`src/rtl/debounce_pkg.sv`:
```
// debounce_pkg: shared constants for the four-channel switch debouncer.
`default_nettype none

package debounce_pkg;

  localparam int NUM_CH         = 4;
  localparam int CNT_W_DEF      = 16;
  localparam int STABLE_CNT_DEF = 50000;
  // Short interval so simulations reach a level change in a handful of cycles.
  localparam int STABLE_CNT_SIM = 4;

endpackage

`default_nettype wire

```
`src/rtl/debounce_ch.sv`:
```
// ----------------------------------------------------------------------------
// debounce_ch: one channel -- 2-flop synchroniser, stability counter, level
// register, optional edge pulses (SWITCH_DEBOUNCE_EDGE_EN).
// Revision: 1.0
// ----------------------------------------------------------------------------
`default_nettype none

module debounce_ch #(
  parameter int CNT_W      = 16,
  parameter int STABLE_CNT = 50000
) (
  input  logic clk,
  input  logic rst,
  input  logic sw_in,
  output logic sw_out,
  output logic sw_rise,
  output logic sw_fall
);

  localparam logic [CNT_W-1:0] CNT_MAX = CNT_W'(STABLE_CNT - 1);

  logic             s1;
  logic             s2;
  logic [CNT_W-1:0] cnt;
  logic             accept;

  // A new level is taken only after STABLE_CNT consecutive mismatched cycles.
  assign accept = (s2 != sw_out) && (cnt == CNT_MAX);

  always_ff @(posedge clk or posedge rst) begin
    if (rst) begin
      s1     <= 1'b0;
      s2     <= 1'b0;
      cnt    <= '0;
      sw_out <= 1'b0;
    end else begin
      s1 <= sw_in;
      s2 <= s1;
      if (s2 == sw_out) begin
        cnt <= '0;
      end else if (accept) begin
        sw_out <= s2;
        cnt    <= '0;
      end else begin
        cnt <= cnt + 1'b1;
      end
    end
  end

`ifdef SWITCH_DEBOUNCE_EDGE_EN
  always_ff @(posedge clk or posedge rst) begin
    if (rst) begin
      sw_rise <= 1'b0;
      sw_fall <= 1'b0;
    end else begin
      sw_rise <= accept &&  s2;
      sw_fall <= accept && !s2;
    end
  end
`else
  assign sw_rise = 1'b0;
  assign sw_fall = 1'b0;
`endif

endmodule

`default_nettype wire

```
`src/rtl/switch_debounce4.sv`:
```
// ----------------------------------------------------------------------------
// switch_debounce4: four independent debounced switch channels feeding the
// AND-OR gate inputs. Edge pulses enabled by SWITCH_DEBOUNCE_EDGE_EN.
// Revision: 1.0
// ----------------------------------------------------------------------------
`default_nettype none

module switch_debounce4
  import debounce_pkg::*;
#(
  parameter int CNT_W      = CNT_W_DEF,
  parameter int STABLE_CNT = STABLE_CNT_DEF
) (
  input  logic              clk,
  input  logic              rst,
  input  logic [NUM_CH-1:0] sw_in,
  output logic [NUM_CH-1:0] sw_out,
  output logic [NUM_CH-1:0] sw_rise,
  output logic [NUM_CH-1:0] sw_fall
);

  for (genvar i = 0; i < NUM_CH; i++) begin : g_ch
    debounce_ch #(
      .CNT_W      (CNT_W),
      .STABLE_CNT (STABLE_CNT)
    ) u_ch (
      .clk     (clk),
      .rst     (rst),
      .sw_in   (sw_in[i]),
      .sw_out  (sw_out[i]),
      .sw_rise (sw_rise[i]),
      .sw_fall (sw_fall[i])
    );
  end

endmodule

`default_nettype wire

```
`config.mk`:
```
export PLATFORM = asap7
export DESIGN_NAME = switch_debounce4
export DESIGN_NICKNAME = d
export VERILOG_FILES = /design/src/rtl/debounce_pkg.sv /design/src/rtl/debounce_ch.sv /design/src/rtl/switch_debounce4.sv
export SDC_FILE = /design/constraint.sdc
export NUM_CORES = 1
export LEC_CHECK = 0
export BUFFER_PORTS_ARGS = -buffer_cell BUFx2_ASAP7_75t_R
export CAP_MARGIN = 10
export CORE_MARGIN = 1.5
export CORE_UTILIZATION = 49
export CORNER = WC
export CTS_CLUSTER_DIAMETER = 10
export DETAILED_ROUTE_END_ITERATION = 16
export GPL_ROUTABILITY_DRIVEN = 0
export HOLD_SLACK_MARGIN = 2.0
export PLACE_DENSITY = 0.7
export SLEW_MARGIN = 5
export SYNTH_ARGS = -nofsm -noshare
export SYNTH_HDL_FRONTEND = slang
export SYNTH_SLANG_ARGS = --single-unit
```
`constraint.sdc`:
```
# times in ps, capacitances in fF
create_clock -name clk -period 420 [get_ports clk]
set_input_delay 21 -clock clk [delete_from_list [all_inputs] [get_ports clk]]
set_output_delay 21 -clock clk [all_outputs]
set_load 5 [all_outputs]
```
## Yosys cells after proc, flatten, opt, wreduce, memory -nomap -nowiden

Index checks and enable logic that the tools add are counted.

- Flip-flop bits (word level): 76
- Output and inout port bits: 12
- Input port bits: 6

- Muxes and demuxes: 8
- Bitwise gates (word level): 4
- Equal/unequal tests: 12
- Add/sub/neg operators: 4
- Reduce and logical (&&, ||, !) cells: 8

Operators with widths:

| kind | number |
|---|---|
| 16-bit two-way mux | 8 |
| 16-bit by 1-bit adder with 16-bit output, second input constant | 4 |
| 16-bit equality test, second input constant | 4 |
| 2-bit AND reduction | 4 |
| 1-bit equality test | 4 |
| 1-bit logical AND | 4 |
| 1-bit inequality test | 4 |
| 1-bit inverter | 4 |

## Logic depth before layout (Yosys ltp)

Gate-level depths: netlist of the first run.

- Word-level depth: 4
- Gate-level depth with buffers: 6

## Modules after synthesis

From an unflattened synthesis of the first run, not the netlist that was laid out.

- Cells, all modules: 364
- Area total of the unflattened synthesis: 55.871 µm²

Modules (own cells, without submodules):

| module | instances | cells each | area an instance (µm²) |
|---|---|---|---|
| debounce_ch | 4 | 91 | 13.968 |

## Worst setup path before layout of the first run

OpenSTA, ideal clock, no wires.

- Kind: reg-to-reg
- From: register g_ch[0].u_ch.cnt[0]
- To: register g_ch[0].u_ch.cnt[14]
- Buffers on the path: 2
- Arrival time: 407.1 ps
- Path slack: -19.5 ps
- Setup time: 32.5 ps
- Stages on the path, launching flop included: 7
- Required time: 387.5 ps
- Clock period less this slack: 439.5 ps
- Path through: DFFASRHQNx1 -> OR5x2 -> BUFx3 -> OR4x2 -> OAI21x1 -> OA211x2 -> BUFx6f

- Longest elaborated chain between the ends: 4
- Elaborated cells between the ends (all ways): 5
- Classes of those cells: add/sub (1); eq/ne (1); mux (2); reduce/logical (1)

RTL lines:

| item | line | source |
|---|---|---|
| start, declared | debounce_ch.sv:24 | `logic [CNT_W-1:0] cnt;` |
| start signal, assigned | debounce_ch.sv:45 | `cnt <= cnt + 1'b1;` |
| parallel branches: the longest is 2 deep, another holds 16-bit by 1-bit adder with 16-bit output | -- |  |
| 16-bit two-way mux (*) | debounce_ch.sv:41 | `end else if (accept) begin` |
| 16-bit two-way mux (*) | debounce_ch.sv:39 | `if (s2 == sw_out) begin` |

Every way passes the cells marked *.
A chain may end at the register's enable or synchronous reset.

## Worst setup path after layout of the first run

- From: register g_ch[0].u_ch.cnt[3]
- To: register g_ch[0].u_ch.cnt[13]

Same word-level chain as after synthesis.

==> results of run 1 <==
-- registers in the layout (all words and copies together) (netlist names) --
register,cells
g_ch.u_ch.s1,4
g_ch.u_ch.sw_out,4
g_ch.u_ch.s2,4
g_ch.u_ch.cnt,64
-- path summary, 6_finish.rpt --
| check | startpoint | endpoint | slack (ps) | cells past startpoint |
|---|---|---|---|---|
| setup / recovery | g_ch[0].u_ch.cnt[3]$_DFF_PP0_ | g_ch[0].u_ch.cnt[13]$_DFF_PP0_ | 6 | 4 |
| hold / removal | rst | g_ch[0].u_ch.s1$_DFF_PP0_ | 12 | 4 |
| setup reg to reg | g_ch[0].u_ch.cnt[3]$_DFF_PP0_ | g_ch[0].u_ch.cnt[13]$_DFF_PP0_ | 6 | 4 |
| hold reg to reg | g_ch[1].u_ch.s1$_DFF_PP0_ | g_ch[1].u_ch.s2$_DFF_PP0_ | 60 | 1 |
| max in group asynchronous | rst | g_ch[0].u_ch.cnt[6]$_DFF_PP0_ | 263 | 5 |
| min in group clk | sw_in[2] | g_ch[2].u_ch.s1$_DFF_PP0_ | 18 | 5 |
-- timing repair --
item | CTS | global route
setup buffers | 0 | 3
hold buffers | 18 | 0
setup endpoints to repair | 0 | 4
endpoints found under the hold margin | 42 | 0
-- layer usage --
layer  share of wire (%)  up-vias
M7                     0        -
M6                     0        0
M5                   1.6        0
M4                   7.6       12
M3                    51      155
M2                    40     2076
M1                     -     1354
-- through the flow --
step | utilization [%] | TNS (ps) | hold slack, ps | std cells | instance area, um^2
after global placement | 56.8 | 0 | 27.9 | 518 | 61.4
after floorplan | - | -46.1 | 2.14 | 428 | 58.3
final | 59.6 | 0 | 12.3 | 554 | 64.4
after global routing | 59.6 | 0 | 7.75 | 554 | 64.4
after detailed placement | 56.8 | 0 | 27.9 | 518 | 61.4
after CTS | 59.4 | 0 | 8.08 | 551 | 64.2
-- cell type report --
type                    instances  area (um^2)  share of cell area (%)
well taps                      76         2.22                    3.44
tie cells                      84         3.67                    5.71
multi-input cells             216         22.6                    35.0
repair buffers                 60         4.45                    6.91
flip-flops and latches         76         28.8                    44.7
clock buffers                  15         1.49                    2.31
inverters                      27         1.21                    1.88
-- synth_stat cells, drive strengths merged, types with 6 or more instances --
library cell and count:
INV 27, OR4 17, BUF 25, OR3 26, AOI21 6, AND2 18, XOR2 14, NAND2 24
OR2 9, DFFASRHQN 76, OAI21 25, OR5 14, AND3 39
-- worst min-delay path, cell delays in order --
cell	delay, ps
BUFx2_ASAP7_75t_R	23
BUFx2_ASAP7_75t_R	27
BUFx2_ASAP7_75t_R	29
INVx3_ASAP7_75t_R	67
-- cells by family (layout without fill, tap and decap cells) --
kind of cell / Yosys count / after routing / synth area share (%)
xor+xnor: 18 / 18 / 5.31
flops: 76 / 76 / 52.7
buf+inv: 52 / 102 / 5.79
compound gates: 42 / 42 / 9.24
other cells: 2 / 84 / 0.160
simple gates: 156 / 156 / 26.7
-- report_power, final --
| group | internal (mW) | switching (mW) |
|---|---|---|
| sequential | 0.101 | 0.00200 |
| clock | 0.0456 | 0.0544 |
| combinational | 0.00935 | 0.0162 |
==> implementation parameters, run 1 <==
Parameter                              Value

Cells and area
  Final-stage net count    480
  Number of filler instances in the final layout    545
  Total inserted antenna cells    0
  Most frequent cells in the layout    76 x DFFASRHQNx1_ASAP7_75t_R, 76 x TIEHIx1_ASAP7_75t_R, 71 x BUFx2_ASAP7_75t_R, 39 x AND3x1_ASAP7_75t_R
  Share of post-route cells with drive strength above 1    between 20 and 30%
  Layout overhead on the synthesized area    17.9%

Setup path
  Endpoint arrival time on the critical path    around 480 ps
  Critical-path cell with the highest stage delay    DFFASRHQNx1_ASAP7_75t_R
  Critical path launch point type    flop
  Sort of element at the end of the critical path    flop
  Largest stage delay, worst path    between 100 and 150 ps
  Family with the most delay on the worst path    simple AND/OR/NAND/NOR gates
  Highest net fanout along the worst path    6
  Required @ worst endpoint    about 490 ps
  Buffers and inverters on the worst path    0
  Series of cell instances along the critical path    OR5x2 -> OR4x2 -> OR3x1 -> AOI21x1
  Type of the worst setup path    reg2reg

Drt
  Wire length reported by the detailed router    a little under 900 um
  DRT antenna net count    0
  Routed wire length on M3    around 450 um
  Routed WL per cell    between 1.5 and 2 um
  Number of vias per cell    6.49
  Violation count after the first detailed-route iteration    approximately 160
  Routed via count    ~3600
  M2 layer wirelength in the final routing    about 360 um
  First drt pass iteration count    4
  Total M4 wirelength after detailed routing    around 67 um
  DRC errors left    0

Placed design
  Count of buffers from port buffering    9
  Hpwl dp    between 600 and 700 um
  Setup slack at placement    7.37 ps

Power and ir drop
  Maximum VDD drop    about 0.0019 V
  Power per standard cell area    3560 nW/um^2
  Leak    607 nW
  Pwr Total    approximately 0.23 mW

Timing
  F_max    2420 MHz
  Final hold violations    0
  Clock skew    about 9.6 ps
  Transition time at the pin with the least slew margin    between 150 and 200 ps
  Final setup slack of the worst path    6.08 ps
  Final setup viols    0
  Worst-case headroom to the max-slew limit    between 40% and 50%
  Time the final worst path needs with I/O delays and setup    about 410 ps
  Fraction of the cycle the final worst path needs    ~100%
  Setup repair after global routing missed its margin    no
  Count of pins over their slew limit    0

Global routing
  Overall fraction of global-route tracks in use    around 6.2%
  Wire length of the first global-routing pass    between 1.5 and 2 mm
  M4 track utilization from global routing    2.47%
  Overflow left after global routing    0
  Largest net degree at the start of global routing    40
  Number of global-route vias before repair    between 3000 and 4000
  Global-route layer with the greatest usage    M2
  M2 usage    about 14%
  M3 track demand over resource    12.2%

CTS
  Clock latency of the later-clocked register in the worst-skew pair    around 98 ps
  Maximum clock path buffer count    2
  Number of sinks driven by the clock tree    between 70 and 80
  Clock-pin transition on the worst setup and hold timing paths    about 52 ps
  CTS resizes    0
  Clock tree from TritonCTS    done
  Maximum level of the CTS H-tree    3
  Library cell used as clock root buffer    BUFx2_ASAP7_75t_R
  Clock buffers created by TritonCTS    9

Hold path
  Tightest Hold Check Type    in2async

Synth
  Total number of yosys warnings    1
  Total standard cell area after synthesis    54.6 um^2
  Number of register bits inferred by synthesis    76
  Synth Instances    between 300 and 400
  Primary FF master, synth    DFFASRHQNx1_ASAP7_75t_R
  Proportion of synthesized chip area in sequential cells    52.7%
  Unique masters post-synth    27
  Cell types occupying the most area after synthesis    DFFASRHQNx1_ASAP7_75t_R 53%, AND3x1_ASAP7_75t_R 6.2%, OAI21x1_ASAP7_75t_R 5.3%, OR3x1_ASAP7_75t_R 4.2%, XOR2x2_ASAP7_75t_R 4.1%
  Cell type with the largest total area after synthesis    DFFASRHQNx1_ASAP7_75t_R
  Mean instance size in the synthesized netlist    between 0.15 and 0.2 um^2
  Synth async-reset ratio    between 90% and 100%
  Portion of synthesized cell area occupied by the leading cell type    52.7%

Outcome
  Result of the run    finished, final reports clean

Flow run
  Max-cap viol count    0

Floorplanning
  Core area    108 um^2
  Site row count    38
  Initial core utilization    around 51%
  # IOs    18
  Height of the die    around 14 um
  Die outline area    around 180 um^2
  Die Width    ~14 um
Note: power is estimated with default switching activity, not from simulation.
==> run 2, diff against run 1 <==
--- a/config.mk
+++ b/config.mk
@@ -8,13 +8,13 @@
 export BUFFER_PORTS_ARGS = -buffer_cell BUFx2_ASAP7_75t_R
 export CAP_MARGIN = 10
 export CORE_MARGIN = 1.5
-export CORE_UTILIZATION = 49
+export CORE_UTILIZATION = 55
 export CORNER = WC
 export CTS_CLUSTER_DIAMETER = 10
 export DETAILED_ROUTE_END_ITERATION = 16
 export GPL_ROUTABILITY_DRIVEN = 0
 export HOLD_SLACK_MARGIN = 2.0
-export PLACE_DENSITY = 0.7
+export PLACE_DENSITY = 0.77
 export SLEW_MARGIN = 5
 export SYNTH_ARGS = -nofsm -noshare
 export SYNTH_HDL_FRONTEND = slang
==> implementation parameters, run 2 (synthesis results as in run 1) <==
Parameter                              Value

Flow run
  Max-cap viol count    0 (unchanged)

Cells and area
  Final design instance area without fill    64.1 um^2 (was 64.4 um^2)
  Area used by sequential logic in the layout    28.8 um^2 (unchanged)
  Total inserted antenna cells    0 (unchanged)
  Share of post-route cells with drive strength above 1    29.2% (was 28.9%)
  Most frequent cells in the layout    76 x DFFASRHQNx1_ASAP7_75t_R, 76 x TIEHIx1_ASAP7_75t_R, 70 x BUFx2_ASAP7_75t_R, 39 x AND3x1_ASAP7_75t_R (was 76 x DFFASRHQNx1_ASAP7_75t_R, 76 x TIEHIx1_ASAP7_75t_R, 71 x BUFx2_ASAP7_75t_R, 39 x AND3x1_ASAP7_75t_R)
  Layout overhead on the synthesized area    17.4% (was 17.9%)
  Finished Core Util    66.4% (was 59.6%)
  Largest Register    g_ch.u_ch.cnt (unchanged)
  Total area of multi-input combinational cells    22.6 um^2 (unchanged)
  Number of filler instances in the final layout    500 (was 545)
  Max reg flops    64 (unchanged)
  Final-stage net count    482 (was 480)

Hold path
  Terminating pin of the worst hold path    g_ch[1].u_ch.s1$_DFF_PP0_
  Critical hold path startpoint    sw_in[1]
  Worst Hold Depth    5
  Tightest Hold Check Type    in2reg (was in2async)

Setup path
  Type of the worst setup path    reg2reg (unchanged)
  Sort of element at the end of the critical path    flop (unchanged)
  Endpoint of the lowest-slack register-to-register path    g_ch[0].u_ch.cnt[9]$_DFF_PP0_ (was g_ch[0].u_ch.cnt[13]$_DFF_PP0_)
  Worst setup slack for register-to-register paths    9 ps (was 6 ps)
  Critical path launch point type    flop (unchanged)
  Series of cell instances along the critical path    OR5x2 -> OR5x1 -> XOR2x2 -> AND2x2 (was OR5x2 -> OR4x2 -> OR3x1 -> AOI21x1)
  Required @ worst endpoint    491 ps (was 487 ps)
  Critical-path cell with the highest stage delay    DFFASRHQNx1_ASAP7_75t_R (unchanged)
  Largest stage delay, worst path    110 ps (was 109 ps)
  Launch instance of the worst register-to-register path    g_ch[0].u_ch.cnt[3]$_DFF_PP0_ (unchanged)
  Highest net fanout along the worst path    4 (was 6)
  Depth of the most critical reg-to-reg path    4 (unchanged)
  Endpoint arrival time on the critical path    482 ps (was 481 ps)

Drt
  Routed WL per cell    1.61 um (was 1.60 um)
  Routed via count    3539 (was 3597)
  DRT antenna net count    0 (unchanged)
  Number of vias per cell    6.41 (was 6.49)
  Wire length reported by the detailed router    886 um (unchanged)
  Violation count after the first detailed-route iteration    126 (was 156)
  DRC errors left    0 (unchanged)
  First drt pass iteration count    3 (was 4)

Timing
  F_max    2430 MHz (was 2420 MHz)
  Clock skew    10.4 ps (was 9.59 ps)
  Worst-case headroom to the max-slew limit    35.4% (was 44.9%)
  Time the final worst path needs with I/O delays and setup    411 ps (was 414 ps)
  Final hold violations    0 (unchanged)
  Transition time at the pin with the least slew margin    207 ps (was 176 ps)
  Setup repair after global routing missed its margin    no (unchanged)
  Count of pins over their slew limit    0 (unchanged)
  Fraction of the cycle the final worst path needs    97.8% (was 98.6%)
  Final setup viols    0 (unchanged)

Global routing
  Wire length of the first global-routing pass    1.52 mm (was 1.50 mm)
  Overflow left after global routing    0 (unchanged)
  Number of global-route vias before repair    3405 (was 3324)
  Largest net degree at the start of global routing    46 (was 40)
  Overall fraction of global-route tracks in use    6.78% (was 6.18%)

Outcome
  Result of the run    finished, final reports clean (unchanged)

CTS
  Clock buffers created by TritonCTS    9 (unchanged)
  Maximum level of the CTS H-tree    3 (unchanged)
  Number of sinks driven by the clock tree    76 (unchanged)
  Library cell used as clock root buffer    BUFx2_ASAP7_75t_R (unchanged)
  Clock-pin transition on the worst setup and hold timing paths    63 ps (was 52 ps)
  Clock tree from TritonCTS    done (unchanged)
  Maximum clock path buffer count    2 (unchanged)
  Clock latency of the later-clocked register in the worst-skew pair    100 ps (was 98 ps)
  CTS resizes    0 (unchanged)

Floorplanning
  Height of the die    13.0 um (was 13.6 um)
  Site row count    36 (was 38)
  Core area    96.6 um^2 (was 108 um^2)
  Initial core utilization    56.6% (was 50.6%)
  Die outline area    168 um^2 (was 184 um^2)
  Die Width    13.0 um (was 13.6 um)
  # IOs    18 (unchanged)

Power and ir drop
  Power per standard cell area    3320 nW/um^2 (was 3560 nW/um^2)
  Pwr Total    0.213 mW (was 0.229 mW)
  Leak    601 nW (was 607 nW)
  Maximum VDD drop    0.00147 V (was 0.00187 V)

Placed design
  Hpwl dp    616 um (about the same)
  Count of buffers from port buffering    9 (unchanged)
  Placement Cell Area    61.2 um^2 (was 61.4 um^2)
==> run 2: layer usage <==
metal	GRT usage, %	vias to the layer above	wire length, um
M1	-	1358	-
M2	15.6	1999	343
M3	13.8	164	455
M4	1.67	18	66
M5	2.18	0	20
M6	0	0	0
M7	0	-	0
==> run 2: area by class of cell <==
type / instances / area share, %
multi-input cells: 216 / 35.2
repair buffers: 62 / 7.17
well taps: 72 / 3.28
clock inverters: 6 / 0.773
tie cells: 84 / 5.73
clock buffers: 9 / 1.02
inverters: 27 / 1.89
flip-flops and latches: 76 / 44.9
==> run 2: what timing repair did <==
| action | 4_1_cts | 5_1_grt |
|---|---|---|
| gates cloned | 0 | 0 |
| endpoints found under the hold margin | 35 | 0 |
| setup buffers | 1 | 2 |
| hold buffers | 21 | 0 |
| setup endpoints to repair | 1 | 3 |
==> run 2: through the flow <==
step                      std cells  setup slack [ps]  setup TNS, ps  hold slack (ps)
after detailed placement        513              9.72              0             28.0
after CTS                       550              5.54              0             10.3
final                           552              9.21              0             13.6
after global routing            552              1.13              0             5.86
after global placement          513              13.8              0             27.7
after floorplan                 428             -17.6          -46.1             2.14
==> run 2: worst max-delay path, delay by kind of cell, from the launching register on <==
kind	cells	cell delay (ps)
AND/OR/NAND/NOR	3	218
flip-flops	1	110
XOR/XNOR	1	57
==> run 2: worst max path at each step <==
stage | cells after the start | endpoint | slack, ps | from
floorplan | 6 | g_ch[0].u_ch.cnt[14]$_DFF_PP0_ | -18 | g_ch[0].u_ch.cnt[0]$_DFF_PP0_
global placement | 4 | g_ch[0].u_ch.cnt[13]$_DFF_PP0_ | 14 | g_ch[0].u_ch.cnt[2]$_DFF_PP0_
detailed placement | 5 | g_ch[0].u_ch.cnt[15]$_DFF_PP0_ | 10 | g_ch[0].u_ch.cnt[2]$_DFF_PP0_
CTS | 4 | g_ch[0].u_ch.cnt[9]$_DFF_PP0_ | 6 | g_ch[0].u_ch.cnt[3]$_DFF_PP0_
global route | 4 | g_ch[0].u_ch.cnt[13]$_DFF_PP0_ | 1 | g_ch[0].u_ch.cnt[3]$_DFF_PP0_
finish | 4 | g_ch[0].u_ch.cnt[9]$_DFF_PP0_ | 9 | g_ch[0].u_ch.cnt[3]$_DFF_PP0_
==> run 2: power breakdown <==
part	internal, mW	switching, mW	total [mW]
Sequential	0.101	0.00213	0.103
Clock	0.0228	0.0602	0.0831
Combinational	0.00963	0.0162	0.0263
==> run 3, diff against run 2 <==
--- a/config.mk
+++ b/config.mk
@@ -8,11 +8,10 @@
 export BUFFER_PORTS_ARGS = -buffer_cell BUFx2_ASAP7_75t_R
 export CAP_MARGIN = 10
 export CORE_MARGIN = 1.5
-export CORE_UTILIZATION = 55
+export CORE_UTILIZATION = 57
 export CORNER = WC
 export CTS_CLUSTER_DIAMETER = 10
 export DETAILED_ROUTE_END_ITERATION = 16
-export GPL_ROUTABILITY_DRIVEN = 0
 export HOLD_SLACK_MARGIN = 2.0
 export PLACE_DENSITY = 0.77
 export SLEW_MARGIN = 5
==> constraint.sdc (replaced) <==
# times in ps, capacitances in fF
create_clock -name clk -period 504 [get_ports clk]
set_input_delay 25.2 -clock clk [delete_from_list [all_inputs] [get_ports clk]]
set_output_delay 25.2 -clock clk [all_outputs]
set_load 5 [all_outputs]
==> implementation parameters, run 3 (synthesis results as in run 1) <==
Parameter                              Value

CTS
  Number of buffers inserted by post-CTS setup repair    0 (was 1)
  Maximum clock path buffer count    2 (unchanged)
  Clock buffers created by TritonCTS    9 (unchanged)
  Number of sinks driven by the clock tree    76 (unchanged)
  Clock latency of the later-clocked register in the worst-skew pair    98 ps (was 100 ps)
  Clock tree from TritonCTS    done (unchanged)
  Clock-pin transition on the worst setup and hold timing paths    57 ps (was 63 ps)
  Library cell used as clock root buffer    BUFx2_ASAP7_75t_R (unchanged)
  Maximum level of the CTS H-tree    3 (unchanged)

Setup path
  Critical-path cell with the highest stage delay    DFFASRHQNx1_ASAP7_75t_R (unchanged)
  Sort of element at the end of the critical path    flop (unchanged)
  Required @ worst endpoint    573 ps (was 491 ps)
  Highest net fanout along the worst path    7 (was 4)
  Critical path launch point type    flop (unchanged)
  Endpoint arrival time on the critical path    516 ps (was 482 ps)
  Largest stage delay, worst path    132 ps (was 110 ps)
  Series of cell instances along the critical path    OR5x2 -> OR5x1 -> XOR2x2 -> AND2x2 (unchanged)
  Type of the worst setup path    reg2reg (unchanged)

Power and ir drop
  Power per standard cell area    2900 nW/um^2 (was 3320 nW/um^2)
  Leak    558 nW (was 601 nW)
  Pwr Total    0.179 mW (was 0.213 mW)
  Maximum VDD drop    0.00127 V (was 0.00147 V)

Cells and area
  Final-stage net count    448 (was 482)
  Largest Register    g_ch.u_ch.cnt (unchanged)
  Number of filler instances in the final layout    479 (was 500)
  Share of post-route cells with drive strength above 1    23.8% (was 29.2%)
  Layout overhead on the synthesized area    13.0% (was 17.4%)
  Most frequent cells in the layout    76 x DFFASRHQNx1_ASAP7_75t_R, 76 x TIEHIx1_ASAP7_75t_R, 39 x AND3x1_ASAP7_75t_R, 36 x BUFx2_ASAP7_75t_R (was 76 x DFFASRHQNx1_ASAP7_75t_R, 76 x TIEHIx1_ASAP7_75t_R, 70 x BUFx2_ASAP7_75t_R, 39 x AND3x1_ASAP7_75t_R)
  Total area of multi-input combinational cells    22.6 um^2 (unchanged)
  Total inserted antenna cells    0 (unchanged)
  Max reg flops    64 (unchanged)
  Area used by sequential logic in the layout    28.8 um^2 (unchanged)

Global routing
  Wire length of the first global-routing pass    1.39 mm (was 1.52 mm)
  M3 track demand over resource    12.2% (was 13.8%)
  Global-route layer with the greatest usage    M2 (unchanged)
  Overflow left after global routing    0 (unchanged)
  Number of global-route vias before repair    3103 (was 3405)
  M2 usage    14.9% (was 15.6%)
  Overall fraction of global-route tracks in use    6.23% (was 6.78%)
  M4 track utilization from global routing    1.79% (was 1.67%)
  Largest net degree at the start of global routing    53 (was 46)

Floorplanning
  Height of the die    12.8 um (was 13.0 um)
  Initial core utilization    59.1% (was 56.6%)
  # IOs    18 (unchanged)
  Die Width    12.8 um (was 13.0 um)
  Core area    92.4 um^2 (was 96.6 um^2)
  Die outline area    164 um^2 (was 168 um^2)
  Site row count    35 (was 36)

Timing
  Final hold violations    0 (unchanged)
  Final setup viols    0 (unchanged)
  Final setup slack of the worst path    56.8 ps (was 9.21 ps)
  Transition time at the pin with the least slew margin    231 ps (was 207 ps)
  Clock skew    10.8 ps (was 10.4 ps)
  Worst-case headroom to the max-slew limit    27.9% (was 35.4%)
  F_max    2240 MHz (was 2430 MHz)
  Time the final worst path needs with I/O delays and setup    447 ps (was 411 ps)
  Count of pins over their slew limit    0 (unchanged)
  Setup_tns    0 ps (unchanged)
  Setup repair after global routing missed its margin    no (unchanged)
  Fraction of the cycle the final worst path needs    88.7% (was 97.8%)

Placed design
  Count of buffers from port buffering    9 (unchanged)
  Hpwl dp    573 um (was 616 um)
  Final weighted congestion in routability-driven placement    approximately 0.53
  Setup slack at placement    69.5 ps (was 9.72 ps)

Drt
  Routed WL per cell    1.56 um (was 1.61 um)
  Routed via count    3432 (was 3539)
  DRT antenna net count    0 (unchanged)
  M2 layer wirelength in the final routing    321 um (was 343 um)
  First drt pass iteration count    4 (was 3)
  Total M4 wirelength after detailed routing    61 um (was 66 um)
  Number of vias per cell    6.65 (was 6.41)
  Violation count after the first detailed-route iteration    86 (was 126)
  Wire length reported by the detailed router    803 um (was 886 um)
  Routed wire length on M3    410 um (was 455 um)
  DRC errors left    0 (unchanged)

Hold path
  Tightest Hold Check Type    in2reg (unchanged)

Outcome
  Result of the run    finished, final reports clean (unchanged)

Flow run
  Max-cap viol count    0 (unchanged)
==> run 3: final cells by class <==
type | instances | area share (%)
Sequential cell | 76 | 46.7
Inverter | 27 | 1.96
Tie cell | 84 | 5.95
Tap cell | 70 | 3.31
Multi-Input combinational cell | 216 | 36.6
Clock inverter | 5 | 0.709
Timing Repair Buffer | 28 | 3.43
Clock buffer | 10 | 1.39
==> run 3: metal layers <==
metal  share of wire [%]  vias to the layer above
M7                     0                        -
M6                     0                        0
M5                   1.2                        0
M4                   7.6                       11
M3                    51                      183
M2                    40                     1948
M1                     -                     1290
==> run 3: metrics by stage <==
step / instance area (um^2) / hold WS, ps / instances / util (%)
after detailed placement: 59.1 / 32.1 / 483 / 64.0
after floorplan: 58.2 / 6.34 / 428 / -
after global routing: 61.7 / 14.3 / 516 / 66.8
after global placement: 59.1 / 32.1 / 483 / 64.0
after CTS: 61.7 / 19.8 / 516 / 66.8
final: 61.7 / 24.7 / 516 / 66.8
==> run 3: what timing repair did <==
item,CTS,global route
endpoints found under the setup margin,0,0
endpoints found under the hold margin,55,0
gates resized for setup,0,0
hold buffers,18,0
==> run 3: report_power, final <==
part | internal, mW | switching (mW)
Clock | 0.0249 | 0.0485
Combinational | 0.00641 | 0.0114
Sequential | 0.0843 | 0.00316
==> run 3: worst max-delay path, delay by kind of cell (launching register included) <==
kind             cells  cell delay [ps]
XOR/XNOR             1               58
AND/OR/NAND/NOR      3              229
flip-flops           1              132
==> run 3: final timing paths <==
check	start	endpoint	slack [ps]	cells past startpoint
max	g_ch[0].u_ch.cnt[0]$_DFF_PP0_	g_ch[0].u_ch.cnt[9]$_DFF_PP0_	57	4
min reg2reg	g_ch[1].u_ch.s1$_DFF_PP0_	g_ch[1].u_ch.s2$_DFF_PP0_	60	1
max in group asynchronous	rst	g_ch[2].u_ch.cnt[7]$_DFF_PP0_	320	5
max reg2reg	g_ch[0].u_ch.cnt[0]$_DFF_PP0_	g_ch[0].u_ch.cnt[9]$_DFF_PP0_	57	4
min in group asynchronous	rst	g_ch[3].u_ch.cnt[14]$_DFF_PP0_	27	4
min	sw_in[3]	g_ch[3].u_ch.s1$_DFF_PP0_	25	5
